==> src/rtl/dp_pkg.sv <==
// Shared encodings for the 3-bit datapath DP and its command sequencer dp_ctrl.
package dp_pkg;

    localparam logic [1:0] ALU_ADD = 2'b11;
    localparam logic [1:0] ALU_SUB = 2'b10;
    localparam logic [1:0] ALU_AND = 2'b01;
    localparam logic [1:0] ALU_XOR = 2'b00;

    localparam logic [1:0] SEL_IN1 = 2'b11;
    localparam logic [1:0] SEL_IN2 = 2'b10;
    localparam logic [1:0] SEL_ALU = 2'b00;

    typedef enum logic [2:0] {
        IDLE,
        LD1,
        LD2,
        EXEC,
        SHOW
    } state_t;

    // 3-bit modulo ALU; carry and borrow fall off the top.
    function automatic logic [2:0] alu_eval(input logic [1:0] op,
                                            input logic [2:0] x,
                                            input logic [2:0] y);
        case (op)
            ALU_ADD: return x + y;
            ALU_SUB: return x - y;
            ALU_AND: return x & y;
            default: return x ^ y;
        endcase
    endfunction

endpackage

==> src/rtl/dp_ctrl_if.sv <==
// Command handshake between a host and dp_ctrl: one command per valid/ready transfer.
interface dp_ctrl_if #(
    parameter int ADDR_W = 2
);

    logic              cmd_valid;
    logic              cmd_ready;
    logic              cmd_ld;
    logic [1:0]        cmd_op;
    logic [ADDR_W-1:0] cmd_a;
    logic [ADDR_W-1:0] cmd_b;
    logic [ADDR_W-1:0] cmd_d;

    modport master (
        output cmd_valid, cmd_ld, cmd_op, cmd_a, cmd_b, cmd_d,
        input  cmd_ready
    );

    modport slave (
        input  cmd_valid, cmd_ld, cmd_op, cmd_a, cmd_b, cmd_d,
        output cmd_ready
    );

endinterface

==> src/rtl/dp_ctrl.sv <==
// Command sequencer for DP: optional operand load, one ALU operation with write-back,
// then the destination register is shown on DP.out for HOLD_CYCLES cycles.
module dp_ctrl
    import dp_pkg::*;
#(
    parameter int ADDR_W      = 2,
    parameter int HOLD_CYCLES = 1
) (
    input  logic              clk,
    input  logic              rst_n,
    dp_ctrl_if.slave          cmd,
    output logic [1:0]        s1,
    output logic              we,
    output logic [ADDR_W-1:0] wa,
    output logic              rea,
    output logic [ADDR_W-1:0] raa,
    output logic              reb,
    output logic [ADDR_W-1:0] rab,
    output logic [1:0]        c,
    output logic              s2,
    output logic              busy,
    output logic              done
);

    localparam logic [3:0] HOLD_INIT = 4'(HOLD_CYCLES);

    state_t            state;
    logic [3:0]        hold_cnt;
    logic [1:0]        op_q;
    logic [ADDR_W-1:0] a_q;
    logic [ADDR_W-1:0] b_q;
    logic [ADDR_W-1:0] d_q;

    // Outputs are registered: each branch writes the control word of the state being entered.
    always_ff @(posedge clk or negedge rst_n) begin
        if (!rst_n) begin
            state         <= IDLE;
            hold_cnt      <= 4'd0;
            op_q          <= ALU_XOR;
            a_q           <= '0;
            b_q           <= '0;
            d_q           <= '0;
            cmd.cmd_ready <= 1'b1;
            busy          <= 1'b0;
            done          <= 1'b0;
            s1            <= SEL_ALU;
            we            <= 1'b0;
            wa            <= '0;
            rea           <= 1'b0;
            raa           <= '0;
            reb           <= 1'b0;
            rab           <= '0;
            c             <= ALU_XOR;
            s2            <= 1'b0;
        end else begin
            s1   <= SEL_ALU;
            we   <= 1'b0;
            wa   <= '0;
            rea  <= 1'b0;
            raa  <= '0;
            reb  <= 1'b0;
            rab  <= '0;
            c    <= ALU_XOR;
            s2   <= 1'b0;
            done <= 1'b0;
            case (state)
                IDLE: begin
                    if (cmd.cmd_valid && cmd.cmd_ready) begin
                        op_q          <= cmd.cmd_op;
                        a_q           <= cmd.cmd_a;
                        b_q           <= cmd.cmd_b;
                        d_q           <= cmd.cmd_d;
                        busy          <= 1'b1;
                        cmd.cmd_ready <= 1'b0;
                        if (cmd.cmd_ld) begin
                            state <= LD1;
                            s1    <= SEL_IN1;
                            we    <= 1'b1;
                            wa    <= cmd.cmd_a;
                        end else begin
                            state <= EXEC;
                            rea   <= 1'b1;
                            raa   <= cmd.cmd_a;
                            reb   <= 1'b1;
                            rab   <= cmd.cmd_b;
                            c     <= cmd.cmd_op;
                            we    <= 1'b1;
                            wa    <= cmd.cmd_d;
                        end
                    end
                end
                LD1: begin
                    state <= LD2;
                    s1    <= SEL_IN2;
                    we    <= 1'b1;
                    wa    <= b_q;
                end
                LD2: begin
                    state <= EXEC;
                    rea   <= 1'b1;
                    raa   <= a_q;
                    reb   <= 1'b1;
                    rab   <= b_q;
                    c     <= op_q;
                    we    <= 1'b1;
                    wa    <= d_q;
                end
                EXEC: begin
                    // Showing R[d] reuses the ALU as R[d] & R[d].
                    state    <= SHOW;
                    hold_cnt <= HOLD_INIT;
                    rea      <= 1'b1;
                    raa      <= d_q;
                    reb      <= 1'b1;
                    rab      <= d_q;
                    c        <= ALU_AND;
                    s2       <= 1'b1;
                    done     <= (HOLD_INIT == 4'd1);
                end
                SHOW: begin
                    if (hold_cnt == 4'd1) begin
                        state         <= IDLE;
                        busy          <= 1'b0;
                        cmd.cmd_ready <= 1'b1;
                    end else begin
                        hold_cnt <= hold_cnt - 4'd1;
                        rea      <= 1'b1;
                        raa      <= d_q;
                        reb      <= 1'b1;
                        rab      <= d_q;
                        c        <= ALU_AND;
                        s2       <= 1'b1;
                        done     <= (hold_cnt == 4'd2);
                    end
                end
                default: begin
                    state         <= IDLE;
                    busy          <= 1'b0;
                    cmd.cmd_ready <= 1'b1;
                end
            endcase
        end
    end

endmodule

==> src/flat_wrapper.sv <==
// flat-port wrapper written by rule: the top's interface ports become plain ports
module dp_ctrl_flat import dp_pkg::*;
#(
    parameter int ADDR_W      = 2,
    parameter int HOLD_CYCLES = 1
)
  (clk, rst_n, s1, we, wa, rea, raa, reb, rab, c, s2, busy, done, cmd_cmd_valid, cmd_cmd_ld, cmd_cmd_op, cmd_cmd_a, cmd_cmd_b, cmd_cmd_d, cmd_cmd_ready);
  dp_ctrl_if #(.ADDR_W(ADDR_W)) cmd_i ();
  input  logic clk;
  input  logic rst_n;
  output logic [1:0] s1;
  output logic we;
  output logic [ADDR_W-1:0] wa;
  output logic rea;
  output logic [ADDR_W-1:0] raa;
  output logic reb;
  output logic [ADDR_W-1:0] rab;
  output logic [1:0] c;
  output logic s2;
  output logic busy;
  output logic done;
  input wire logic [$bits(cmd_i.cmd_valid)-1:0] cmd_cmd_valid;
  input wire logic [$bits(cmd_i.cmd_ld)-1:0] cmd_cmd_ld;
  input wire logic [$bits(cmd_i.cmd_op)-1:0] cmd_cmd_op;
  input wire logic [$bits(cmd_i.cmd_a)-1:0] cmd_cmd_a;
  input wire logic [$bits(cmd_i.cmd_b)-1:0] cmd_cmd_b;
  input wire logic [$bits(cmd_i.cmd_d)-1:0] cmd_cmd_d;
  output wire logic [$bits(cmd_i.cmd_ready)-1:0] cmd_cmd_ready;
  assign cmd_i.cmd_valid = cmd_cmd_valid;
  assign cmd_i.cmd_ld = cmd_cmd_ld;
  assign cmd_i.cmd_op = cmd_cmd_op;
  assign cmd_i.cmd_a = cmd_cmd_a;
  assign cmd_i.cmd_b = cmd_cmd_b;
  assign cmd_i.cmd_d = cmd_cmd_d;
  assign cmd_cmd_ready = cmd_i.cmd_ready;
  dp_ctrl #(.ADDR_W(ADDR_W), .HOLD_CYCLES(HOLD_CYCLES)) u_core (.clk(clk), .rst_n(rst_n), .cmd(cmd_i), .s1(s1), .we(we), .wa(wa), .rea(rea), .raa(raa), .reb(reb), .rab(rab), .c(c), .s2(s2), .busy(busy), .done(done));
endmodule
==> config.mk <==
export PLATFORM = asap7
export DESIGN_NAME = dp_ctrl_flat
export DESIGN_NICKNAME = d
export VERILOG_FILES = /design/src/rtl/dp_pkg.sv /design/src/rtl/dp_ctrl_if.sv /design/src/rtl/dp_ctrl.sv /design/src/flat_wrapper.sv
export SDC_FILE = /design/constraint.sdc
export NUM_CORES = 1
export LEC_CHECK = 0
export BUFFER_PORTS_ARGS = -buffer_cell BUFx2_ASAP7_75t_R
export CAP_MARGIN = 30
export CORE_MARGIN = 3
export CORE_UTILIZATION = 60
export CORNER = TC
export DETAILED_ROUTE_END_ITERATION = 10
export GPL_TIMING_DRIVEN = 1
export PLACE_DENSITY_LB_ADDON = 0.08
export SYNTH_ARGS = -nofsm -noshare
export SYNTH_HDL_FRONTEND = slang
export SYNTH_SLANG_ARGS = --single-unit
==> constraint.sdc <==
# times in ps, capacitances in fF
create_clock -name clk -period 600 [get_ports clk]
set_clock_uncertainty 20 [all_clocks]
set_input_delay 120 -clock clk [delete_from_list [all_inputs] [get_ports clk]]
set_output_delay 120 -clock clk [all_outputs]
set_load 2 [all_outputs]
==> flow_summary_export.csv, run 1 <==
group,metric,value,unit
outcome,status,"finished clean",
layout,multiInputGateArea,7.684,sq um
layout,syn_to_final_growth,22.69,%
floorplanning,ios,29,
critical_path,worstReg2RegStart,"u_core.state[2]",
route,first_iter_violations,45,
place,place_ws,293.3,ps
place,placed_cell_area,25.46,sq um
sta,fin_crit,314.9,ps
route,via_count,1473,
clock_network,clkTransAtPathRegs,28,ps
floorplanning,core,33.37,sq um
synth,yosysWarnings,1,
sta,rsz0062_at_grt,"no",
floorplanning,die_x,11.96,um
clock_network,cts_setup_buffers,0,
synth,syn_avg_cell_area,0.1502,sq um
min_path,hold_end,"u_core.cmd.cmd_ready",
layout,drive_above_1_share,30.54,%
sta,fin_crit_sh,52.49,%
layout,nFillCells,164,
power_and_ir_drop,peakVddDrop,7016,uV
clock_network,clock-sinks,31,
grt,grt_overflow,0,
route,wl_per_cell,1.686,um
grt,grt_pass1_vias,1395,
clock_network,ctsResizeCount,0,
grt,grt_max_degree,32,
floorplanning,fp.dieH,11.96,um
sta,hold-worst-slack,42.83,ps
sta,slew_headroom,56.56,%
synth,synthCells,142,
place,io_buffer_count,28,
critical_path,start_kind,"register",
min_path,hp-start,"u_core.cmd.cmd_ready",
power_and_ir_drop,p_leak,16.79,nW
route,firstDrtPassIters,2,
power_and_ir_drop,power.density,10410,nW/um^2
sta,hold_violations,0,
critical_path,reg2reg_slack,313,ps
sta,final_max_slew_viol_count,0,
critical_path,critPathMaxFanout,5,
place,dpl.hpwl,328.5,um
sta,final-setup-viol-count,0,
clock_network,ctsHoldBuffers,0,
synth,synth_flop_cell,"DFFASRHQNx1",
synth,synthArstFlopShare,100.0,%
floorplanning,die-area,143.1,sq um
critical_path,r2r_cells,4,
route,ant_nets,0,
critical_path,rr_endpoint,"u_core.raa[0]",
min_path,hp-class,"reg2reg",
place,routabilityCongestion,0.4825,
sta,fin_tns_setup,0,ps
route,m4_length,53,um
sta,tightest_slew,139.0,ps
layout,antennaDiodeCount,0,
clock_network,worstSkewPairLatency,50,ps
critical_path,cp_data_arrival_time,175,ps
layout,design_area,26.17,sq um
critical_path,cp_data_required_time,460,ps
clock_network,cts_tree,"done",
clock_network,cts.htree.levels,2,
layout,seq_area,11.75,sq um
route,wirelength_m2,138,um
route,wl_m3,192,um
clock_network,root_buffer,"BUFx2",
grt,gr-usage-all-layers,3.721,%
synth,yosysSeqAreaShare,55.09,%
route,via_per_inst,6.012,
flow_run,cap_violations,0,
sta,max_freq,3.175,GHz
floorplanning,num_rows,21,
synth,synthDistinctLibCells,27,
route,drc,0,
synth,synth_area,21.33,sq um
min_path,hold_path_depth,1,
clock_network,numCtsBuffers,5,
clock_network,cts_max_path_buffers,2,
critical_path,cp-end-kind,"output port",
sta,worst_slack,285.1,ps
synth,ys_seq_elements,31,
floorplanning,initial_core_util,63.92,%
grt,grt_first_pass_wirelength,669,um
critical_path,worstSetupPathType,"reg2out",
route,routed_wl,413,um
layout,nNetsFinal,214,
logic make-up after synthesis:
kind of cell | count (synthesis) | synth area share (%)
AOI/OAI and AO/OA | 37 | 19.75
buffers and inverters | 36 | 8.681
DFF | 31 | 55.09
other | 1 | 0.2051
and+or+nand+nor | 37 | 16.27
worst max path at each step:
stage                    startpoint       endpoint  slack (ps)  cells after the start
2_1_floorplan         cmd_cmd_valid  u_core.b_q[1]         329                      5
3_3_place_gp             cmd_cmd_ld     u_core.rea         295                      5
3_5_place_dp             cmd_cmd_ld     u_core.rea         293                      5
4_1_cts        u_core.cmd.cmd_ready  cmd_cmd_ready         284                      2
5_1_grt        u_core.cmd.cmd_ready  cmd_cmd_ready         278                      2
6_report       u_core.cmd.cmd_ready  cmd_cmd_ready         285                      2
placed cells by master, fill, tap and decap left out:
master	count
BUFx2	35
DFFASRHQNx1	31
TIEHIx1	31
INVx1	28
AO21x1	15
NAND2x1	10
AND2x2	9
AND3x1	6
OA21x2	6
AO222x2	4
INVx2	3
OR3x1	3
AO22x1	3
AND2x4	2
AO221x1	2
AND4x1	2
OAI22x1	2
NOR2x1	2
AO32x1	2
NAND2x2	1
AND3x2	1
OR4x1	1
AOI21x1	1
OAI21x1	1
AOI22x1	1
BUFx10	1
metrics by stage:
stage / std cells / util [%] / power (mW)
after floorplan: 172 / - / 0.2123
after detailed placement: 237 / 76.28 / 0.2377
final: 245 / 78.42 / 0.2725
after CTS: 245 / 78.42 / 0.2746
after global routing: 245 / 78.42 / 0.2848
after global placement: 237 / 76.28 / 0.2357
flip-flops by register name (all words and copies together), names as in the netlist:
signal / flops
u_core.wa: 2
u_core.rab: 2
u_core.we: 1
u_core.d_q: 2
u_core.s1: 2
u_core.busy: 1
u_core.raa: 2
u_core.rea: 1
u_core.op_q: 2
u_core.cmd.cmd_ready: 1
u_core.hold_cnt: 4
u_core.b_q: 2
u_core.state: 3
u_core.a_q: 2
u_core.s2: 1
u_core.done: 1
u_core.c: 2
report_power, final:
group	total, mW	internal [mW]	switching (mW)
Combinational	0.122	0.0601	0.0620
Clock	0.0379	0.0186	0.0193
Sequential	0.113	0.0905	0.0220
Total	0.273	0.169	0.103
layer usage:
| metal | GRT usage (%) | vias to the layer above | share of wire [%] |
|---|---|---|---|
| M1 | - | 556 | - |
| M2 | 7.357 | 797 | 33 |
| M3 | 6.781 | 97 | 46 |
| M4 | 2.313 | 23 | 13 |
| M5 | 1.972 | 0 | 7.0 |
| M6 | 0 | 0 | 0 |
| M7 | 0 | - | 0 |
area by class of cell:
type                       instances  share of cell area [%]
multi-input combinational         74                   29.36
sequential                        31                   44.90
clock buffer                       8                   2.730
tie                               31                   5.181
tap                               42                   4.680
timing repair buffer              28                   7.799
inverter                          31                   5.348
cell usage after synthesis (2+ instances only):
master,n,share of area [%]
DFFASRHQNx1,31,55
INVx1,28,5.7
AO21x1,15,6.2
NAND2x1,10,4.1
AND2x2,9,3.7
AND3x1,6,2.5
OA21x2,6,2.9
AO222x2,4,3.3
AO22x1,3,1.8
BUFx2,3,1.0
INVx2,3,0.82
OR3x1,3,1.2
AND2x4,2,1.4
AND4x1,2,0.96
AO221x1,2,1.4
AO32x1,2,1.1
NOR2x1,2,0.82
OAI22x1,2,1.4
worst max-delay path, cell delays in order (launching register included):
cell	delay, ps
DFFASRHQNx1	76
INVx2	23
BUFx2	26
Power figures use the tool's default switching activity.
==> run 2: changes to the inputs <==
--- a/config.mk
+++ b/config.mk
@@ -5,10 +5,11 @@
 export SDC_FILE = /design/constraint.sdc
 export NUM_CORES = 1
 export LEC_CHECK = 0
+export ABC_AREA = 1
 export BUFFER_PORTS_ARGS = -buffer_cell BUFx2_ASAP7_75t_R
 export CAP_MARGIN = 30
 export CORE_MARGIN = 3
-export CORE_UTILIZATION = 60
+export CORE_UTILIZATION = 57
 export CORNER = TC
 export DETAILED_ROUTE_END_ITERATION = 10
 export GPL_TIMING_DRIVEN = 1
==> constraint.sdc (replaced) <==
# times in ps, capacitances in fF
create_clock -name clk -period 314 [get_ports clk]
set_clock_uncertainty 20 [all_clocks]
set_input_delay 62.8 -clock clk [delete_from_list [all_inputs] [get_ports clk]]
set_output_delay 62.8 -clock clk [all_outputs]
set_load 2 [all_outputs]
==> run 2 against run 1 <==
  * Sequential share of layout area shrank 4.9 points
  * Synthesized cell count grew 18%
  * Area after synthesis grew 13%
  * Final cell count grew 12%
  * Critical path type is now reg2reg
==> flow_summary_export.csv, run 2 <==
group,metric,value,unit
synth,synthDistinctLibCells,27,
sta,max_freq,3.696,GHz
sta,final_max_slew_viol_count,0,
synth,synth_top_cell_by_area,"DFFASRHQNx1",
layout,nNetsFinal,240,
clock_network,clkTransAtPathRegs,31,ps
sta,hold-worst-slack,8.182,ps
route,wirelength_m2,147,um
route,routed_wl,442,um
place,io_buffer_count,28,
layout,antennaDiodeCount,0,
synth,yosys-top-cells-count,"INVx1, DFFASRHQNx1, NAND2x1, AO21x1, NOR2x1",
synth,syn_avg_cell_area,0.1441,sq um
clock_network,cts_max_path_buffers,2,
critical_path,cp_data_required_time,325,ps
sta,fin_crit,270.6,ps
layout,drive_above_1_share,27.95,%
grt,grt_pass1_vias,1462,
critical_path,cp_data_arrival_time,282,ps
clock_network,root_buffer,"BUFx2",
grt,grt_max_degree,32,
clock_network,ctsHoldBuffers,0,
floorplanning,num_rows,23,
critical_path,worst_path_max_delay_cell,"DFFASRHQNx1",
clock_network,numCtsBuffers,5,
synth,synthArstFlopShare,100.0,%
clock_network,cts.htree.levels,2,
route,via_per_inst,5.440,
route,ant_nets,0,
route,wl_per_cell,1.607,um
synth,yosysTopAreaCellShare,48.82,%
layout,largest_reg_flops,4,
floorplanning,fp.dieH,12.50,um
layout,most-common-layout-cells,"INVx1, BUFx2, DFFASRHQNx1, TIEHIx1, NAND2x1",
power_and_ir_drop,power.density,20840,nW/um^2
critical_path,crit_chain,"NAND2x2, NOR2x2, NAND2x2, NAND2x2, OAI22x1",
synth,synth_area,24.07,sq um
layout,max_flop_register,"u_core.hold_cnt",
grt,grt_overflow,0,
synth,ys_seq_elements,31,
route,via_count,1496,
route,wl_m3,203,um
sta,fin_crit_sh,86.17,%
place,placed_cell_area,28.40,sq um
place,dpl.hpwl,360.5,um
layout,syn_to_final_growth,22.05,%
clock_network,clock-sinks,31,
critical_path,cp-end-kind,"register",
route,drc,0,
sta,final-setup-viol-count,0,
floorplanning,die_x,12.50,um
layout,fin_cells,275,
route,m4_length,61,um
floorplanning,ios,29,
clock_network,cts_setup_buffers,0,
layout,design_area,29.38,sq um
layout,reg_top3,"u_core.hold_cnt: 4 flops, u_core.state: 3 flops",
sta,hold_violations,0,
grt,grt_first_pass_wirelength,698,um
critical_path,worstSetupPathType,"reg2reg",
critical_path,critical_path.max_stage_delay,92,ps
synth,yosysMostFrequentCell,"INVx1",
outcome,status,"finished clean",
floorplanning,initial_core_util,60.32,%
place,routabilityCongestion,0.5125,
critical_path,path_common_cell,"NAND2x2",
sta,tightest_slew,132.3,ps
synth,netlist_top_cells_area,"DFFASRHQNx1, NAND2x1, NAND2x2",
clock_network,ctsResizeCount,0,
clock_network,cts_tree,"done",
route,firstDrtPassIters,3,
synth,synthCells,167,
flow_run,cap_violations,0,
grt,gr-usage-all-layers,3.609,%
power_and_ir_drop,peakVddDrop,5770,uV
synth,synth_flop_cell,"DFFASRHQNx1",
synth,yosysSeqAreaShare,48.82,%
sta,slew_headroom,58.65,%
sta,fin_tns_setup,0,ps
clock_network,worstSkewPairLatency,50,ps
route,first_iter_violations,29,
sta,rsz0062_at_grt,"no",
power_and_ir_drop,p_leak,18.47,nW
critical_path,start_kind,"register",
floorplanning,die-area,156.2,sq um
floorplanning,core,39.91,sq um
min_path,hp-class,"in2async",
place,dp_cells,267,
synth,yosysWarnings,1,
critical_path,critPathMaxFanout,7,
## run 2: kinds of logic after synthesis
logic type	count (synthesis)	share of synthesized area [%]
and+or+nand+nor	59	26.04
other	1	0.1817
DFF	31	48.82
xor gates and xnor gates	2	1.333
AOI/OAI and AO/OA	31	14.29
buffers and inverters	43	9.328
## run 2: layout make-up
cell class | instances | area [sq um]
fill | 213 | 10.53
sequential | 31 | 11.75
timing repair buffer | 30 | 2.216
clock buffer | 8 | 0.9769
inverter | 37 | 1.706
multi-input combinational | 92 | 10.03
tie | 31 | 1.356
tap | 46 | 1.341
## run 2: worst paths after layout
check                                start  slack (ps)                   end  depth (start not counted)
setup / recovery           u_core.state[0]          43    u_core.hold_cnt[3]                          5
hold / removal                       rst_n           8         u_core.raa[1]                          1
setup reg to reg           u_core.state[0]          43    u_core.hold_cnt[3]                          5
hold reg to reg                u_core.busy          37           u_core.busy                          1
max in group asynchronous            rst_n         199  u_core.cmd.cmd_ready                          1
min in group clk              cmd_cmd_d[0]          10          u_core.wa[0]                          3
## run 2: metal layers
| layer | track usage (%) | part of all wire (%) | vias up |
|---|---|---|---|
| M7 | 0 | 0 | - |
| M6 | 0 | 0 | 0 |
| M5 | 1.721 | 6.6 | 0 |
| M4 | 2.888 | 14 | 16 |
| M3 | 6.536 | 46 | 67 |
| M2 | 6.709 | 33 | 811 |
| M1 | - | - | 602 |
## run 2: metrics by stage
stage	setup WS [ps]	total power [mW]	util, %
final	43.44	0.6123	73.62
after detailed placement	45.98	0.5218	71.17
after global placement	50.40	0.5182	71.17
after CTS	43.27	0.6172	73.62
after floorplan	63.80	0.4711	-
after global routing	33.79	0.6383	73.62
## run 2: power by group
part | internal, mW | switching (mW)
logic | 0.125 | 0.184
clock network | 0.0559 | 0.0393
registers | 0.172 | 0.0364
## run 2: worst max-delay path: cells and delay by family (launching register included)
| kind | cells | cell delay (ps) |
|---|---|---|
| and+or+nand+nor | 4 | 120 |
| DFF | 1 | 92 |
| AOI/OAI and AO/OA | 1 | 17 |
==> run 3: changes to the inputs <==
--- a/config.mk
+++ b/config.mk
@@ -9,8 +9,9 @@
 export BUFFER_PORTS_ARGS = -buffer_cell BUFx2_ASAP7_75t_R
 export CAP_MARGIN = 30
 export CORE_MARGIN = 3
-export CORE_UTILIZATION = 57
+export CORE_UTILIZATION = 58
 export CORNER = TC
+export CTS_BUF_LIST = BUFx8_ASAP7_75t_R
 export DETAILED_ROUTE_END_ITERATION = 10
 export GPL_TIMING_DRIVEN = 1
 export PLACE_DENSITY_LB_ADDON = 0.08
==> run 3 against run 2 <==
  * Clock power grew 9%
  * Sequential share of layout area is essentially flat
  * Combinational power is essentially flat
  * Critical path depth is the same
  * Core utilization grew 4.0 points
  * Count of clock-buffer cells in the layout shrank 2
  * Sequential cell count is the same
  * Wire length grew 0.23%
  * Critical path type unchanged
==> flow_summary_export.csv, run 3 (synthesis results as in run 2) <==
group,metric,value,unit
clock_network,clkTransAtPathRegs,13,ps
critical_path,worstSetupPathType,"reg2reg",
sta,fin_crit,270.5,ps
clock_network,cts_max_path_buffers,2,
critical_path,cp_data_arrival_time,291,ps
floorplanning,fp.dieH,12.44,um
layout,max_flop_register,"u_core.hold_cnt",
floorplanning,die_x,12.44,um
place,place_ws,40.57,ps
place,placed_cell_area,28.26,sq um
grt,grt_max_degree,32,
power_and_ir_drop,p_total,0.6212,mW
layout,syn_to_final_growth,21.98,%
sta,fin_tns_setup,0,ps
critical_path,critPathTopFamily,"simple AND/OR/NAND/NOR gates",
layout,reg_top3,"u_core.hold_cnt: 4 flops, u_core.state: 3 flops",
floorplanning,core,37.85,sq um
grt,grt_pass1_vias,1463,
clock_network,cts_tree,"done",
power_and_ir_drop,power.density,21150,nW/um^2
critical_path,critPathMaxFanout,17,
critical_path,cp-end-kind,"register",
sta,hold-worst-slack,15.74,ps
grt,gr-usage-all-layers,3.659,%
critical_path,worst_path_max_delay_cell,"DFFASRHQNx1",
floorplanning,die-area,154.8,sq um
place,dpl.hpwl,370.5,um
layout,nNetsFinal,239,
critical_path,cp_num_buf_inv,1,
sta,final-setup-viol-count,0,
critical_path,start_kind,"register",
critical_path,cp_data_required_time,334,ps
layout,largest_reg_flops,4,
sta,max_freq,3.697,GHz
layout,most-common-layout-cells,"INVx1, DFFASRHQNx1, TIEHIx1",
grt,use_m3,6.755,%
sta,tightest_slew,138.1,ps
grt,globalRoutem4Util,1.961,%
route,via_count,1514,
layout,antennaDiodeCount,0,
layout,final_common_cell,"INVx1",
sta,final_max_slew_viol_count,0,
clock_network,cts_setup_buffers,0,
critical_path,critical_path.max_stage_delay,91,ps
min_path,hp-class,"in2async",
floorplanning,ios,29,
sta,fin_crit_sh,86.15,%
place,routabilityCongestion,0.4934,
grt,grt_busiest_layer,"M2",
route,ant_nets,0,
route,first_iter_violations,27,
sta,rsz0062_at_grt,"no",
flow_run,cap_violations,0,
clock_network,numCtsBuffers,5,
clock_network,worstSkewPairLatency,46,ps
power_and_ir_drop,p_leak,18.53,nW
route,firstDrtPassIters,3,
layout,design_area,29.36,sq um
floorplanning,num_rows,22,
clock_network,cts.htree.levels,2,
place,io_buffer_count,28,
layout,multiInputGateArea,10.03,sq um
sta,worst_slack,43.49,ps
critical_path,path_common_cell,"NAND2x2",
grt,grt_overflow,0,
grt,grt_first_pass_wirelength,709,um
grt,use_m2,7.429,%
route,routed_wl,443,um
route,drc,0,
floorplanning,initial_core_util,63.60,%
route,wl_per_cell,1.635,um
route,via_per_inst,5.587,
clock_network,ctsResizeCount,0,
critical_path,crit_chain,"NAND2x2, NOR2x2, NAND2x2, INVx1, OR3x1",
outcome,status,"finished clean",
clock_network,root_buffer,"BUFx8",
sta,hold_violations,0,
clock_network,ctsHoldBuffers,0,
layout,seq_area,11.75,sq um
power_and_ir_drop,peakVddDrop,5647,uV
layout,nFillCells,199,
clock_network,clock-sinks,31,
sta,slew_headroom,56.86,%
layout,drive_above_1_share,27.31,%
## run 3: changes by cell type in the layout (fill, tap and decap cells not counted)
cell,change
BUFx10,-3
BUFx2,-5
BUFx3,-1
BUFx8,+6
INVx2,+1
## run 3: path summary, 6_finish.rpt
check | from | to | slack (ps) | depth (start not counted)
max | u_core.state[2] | u_core.we | 43 | 5
min | rst_n | u_core.hold_cnt[3] | 16 | 1
max reg2reg | u_core.state[2] | u_core.we | 43 | 5
min reg2reg | u_core.busy | u_core.busy | 39 | 1
max in group asynchronous | rst_n | u_core.cmd.cmd_ready | 191 | 1
min in group clk | cmd_cmd_d[0] | u_core.wa[0] | 20 | 3
## run 3: layout make-up
type | count | area share [%]
flip-flops and latches | 31 | 40.02
multi-input cells | 92 | 34.16
inverters | 37 | 5.809
clock inverters | 1 | 0.1986
well taps | 44 | 4.369
repair buffers | 29 | 7.249
clock buffers | 6 | 3.575
tie cells | 31 | 4.618
## run 3: metrics by stage
step | instances | utilization [%]
3_3_place_gp | 264 | 74.65
3_5_place_dp | 264 | 74.65
4_1_cts | 271 | 77.58
6_report | 271 | 77.58
5_1_grt | 271 | 77.58
2_1_floorplan | 197 | -
## run 3: metal layers
| layer | routed length [um] | up-vias |
|---|---|---|
| M5 | 27 | 0 |
| M1 | - | 599 |
| M7 | 0 | - |
| M3 | 203 | 92 |
| M2 | 161 | 804 |
| M4 | 49 | 19 |
| M6 | 0 | 0 |
## run 3: report_power, final
group	internal [mW]	switching [mW]	leakage, nW
clock network	0.0654	0.0383	1.48
logic	0.124	0.183	12.0
registers	0.173	0.0369	5.02
total	0.363	0.259	18.5
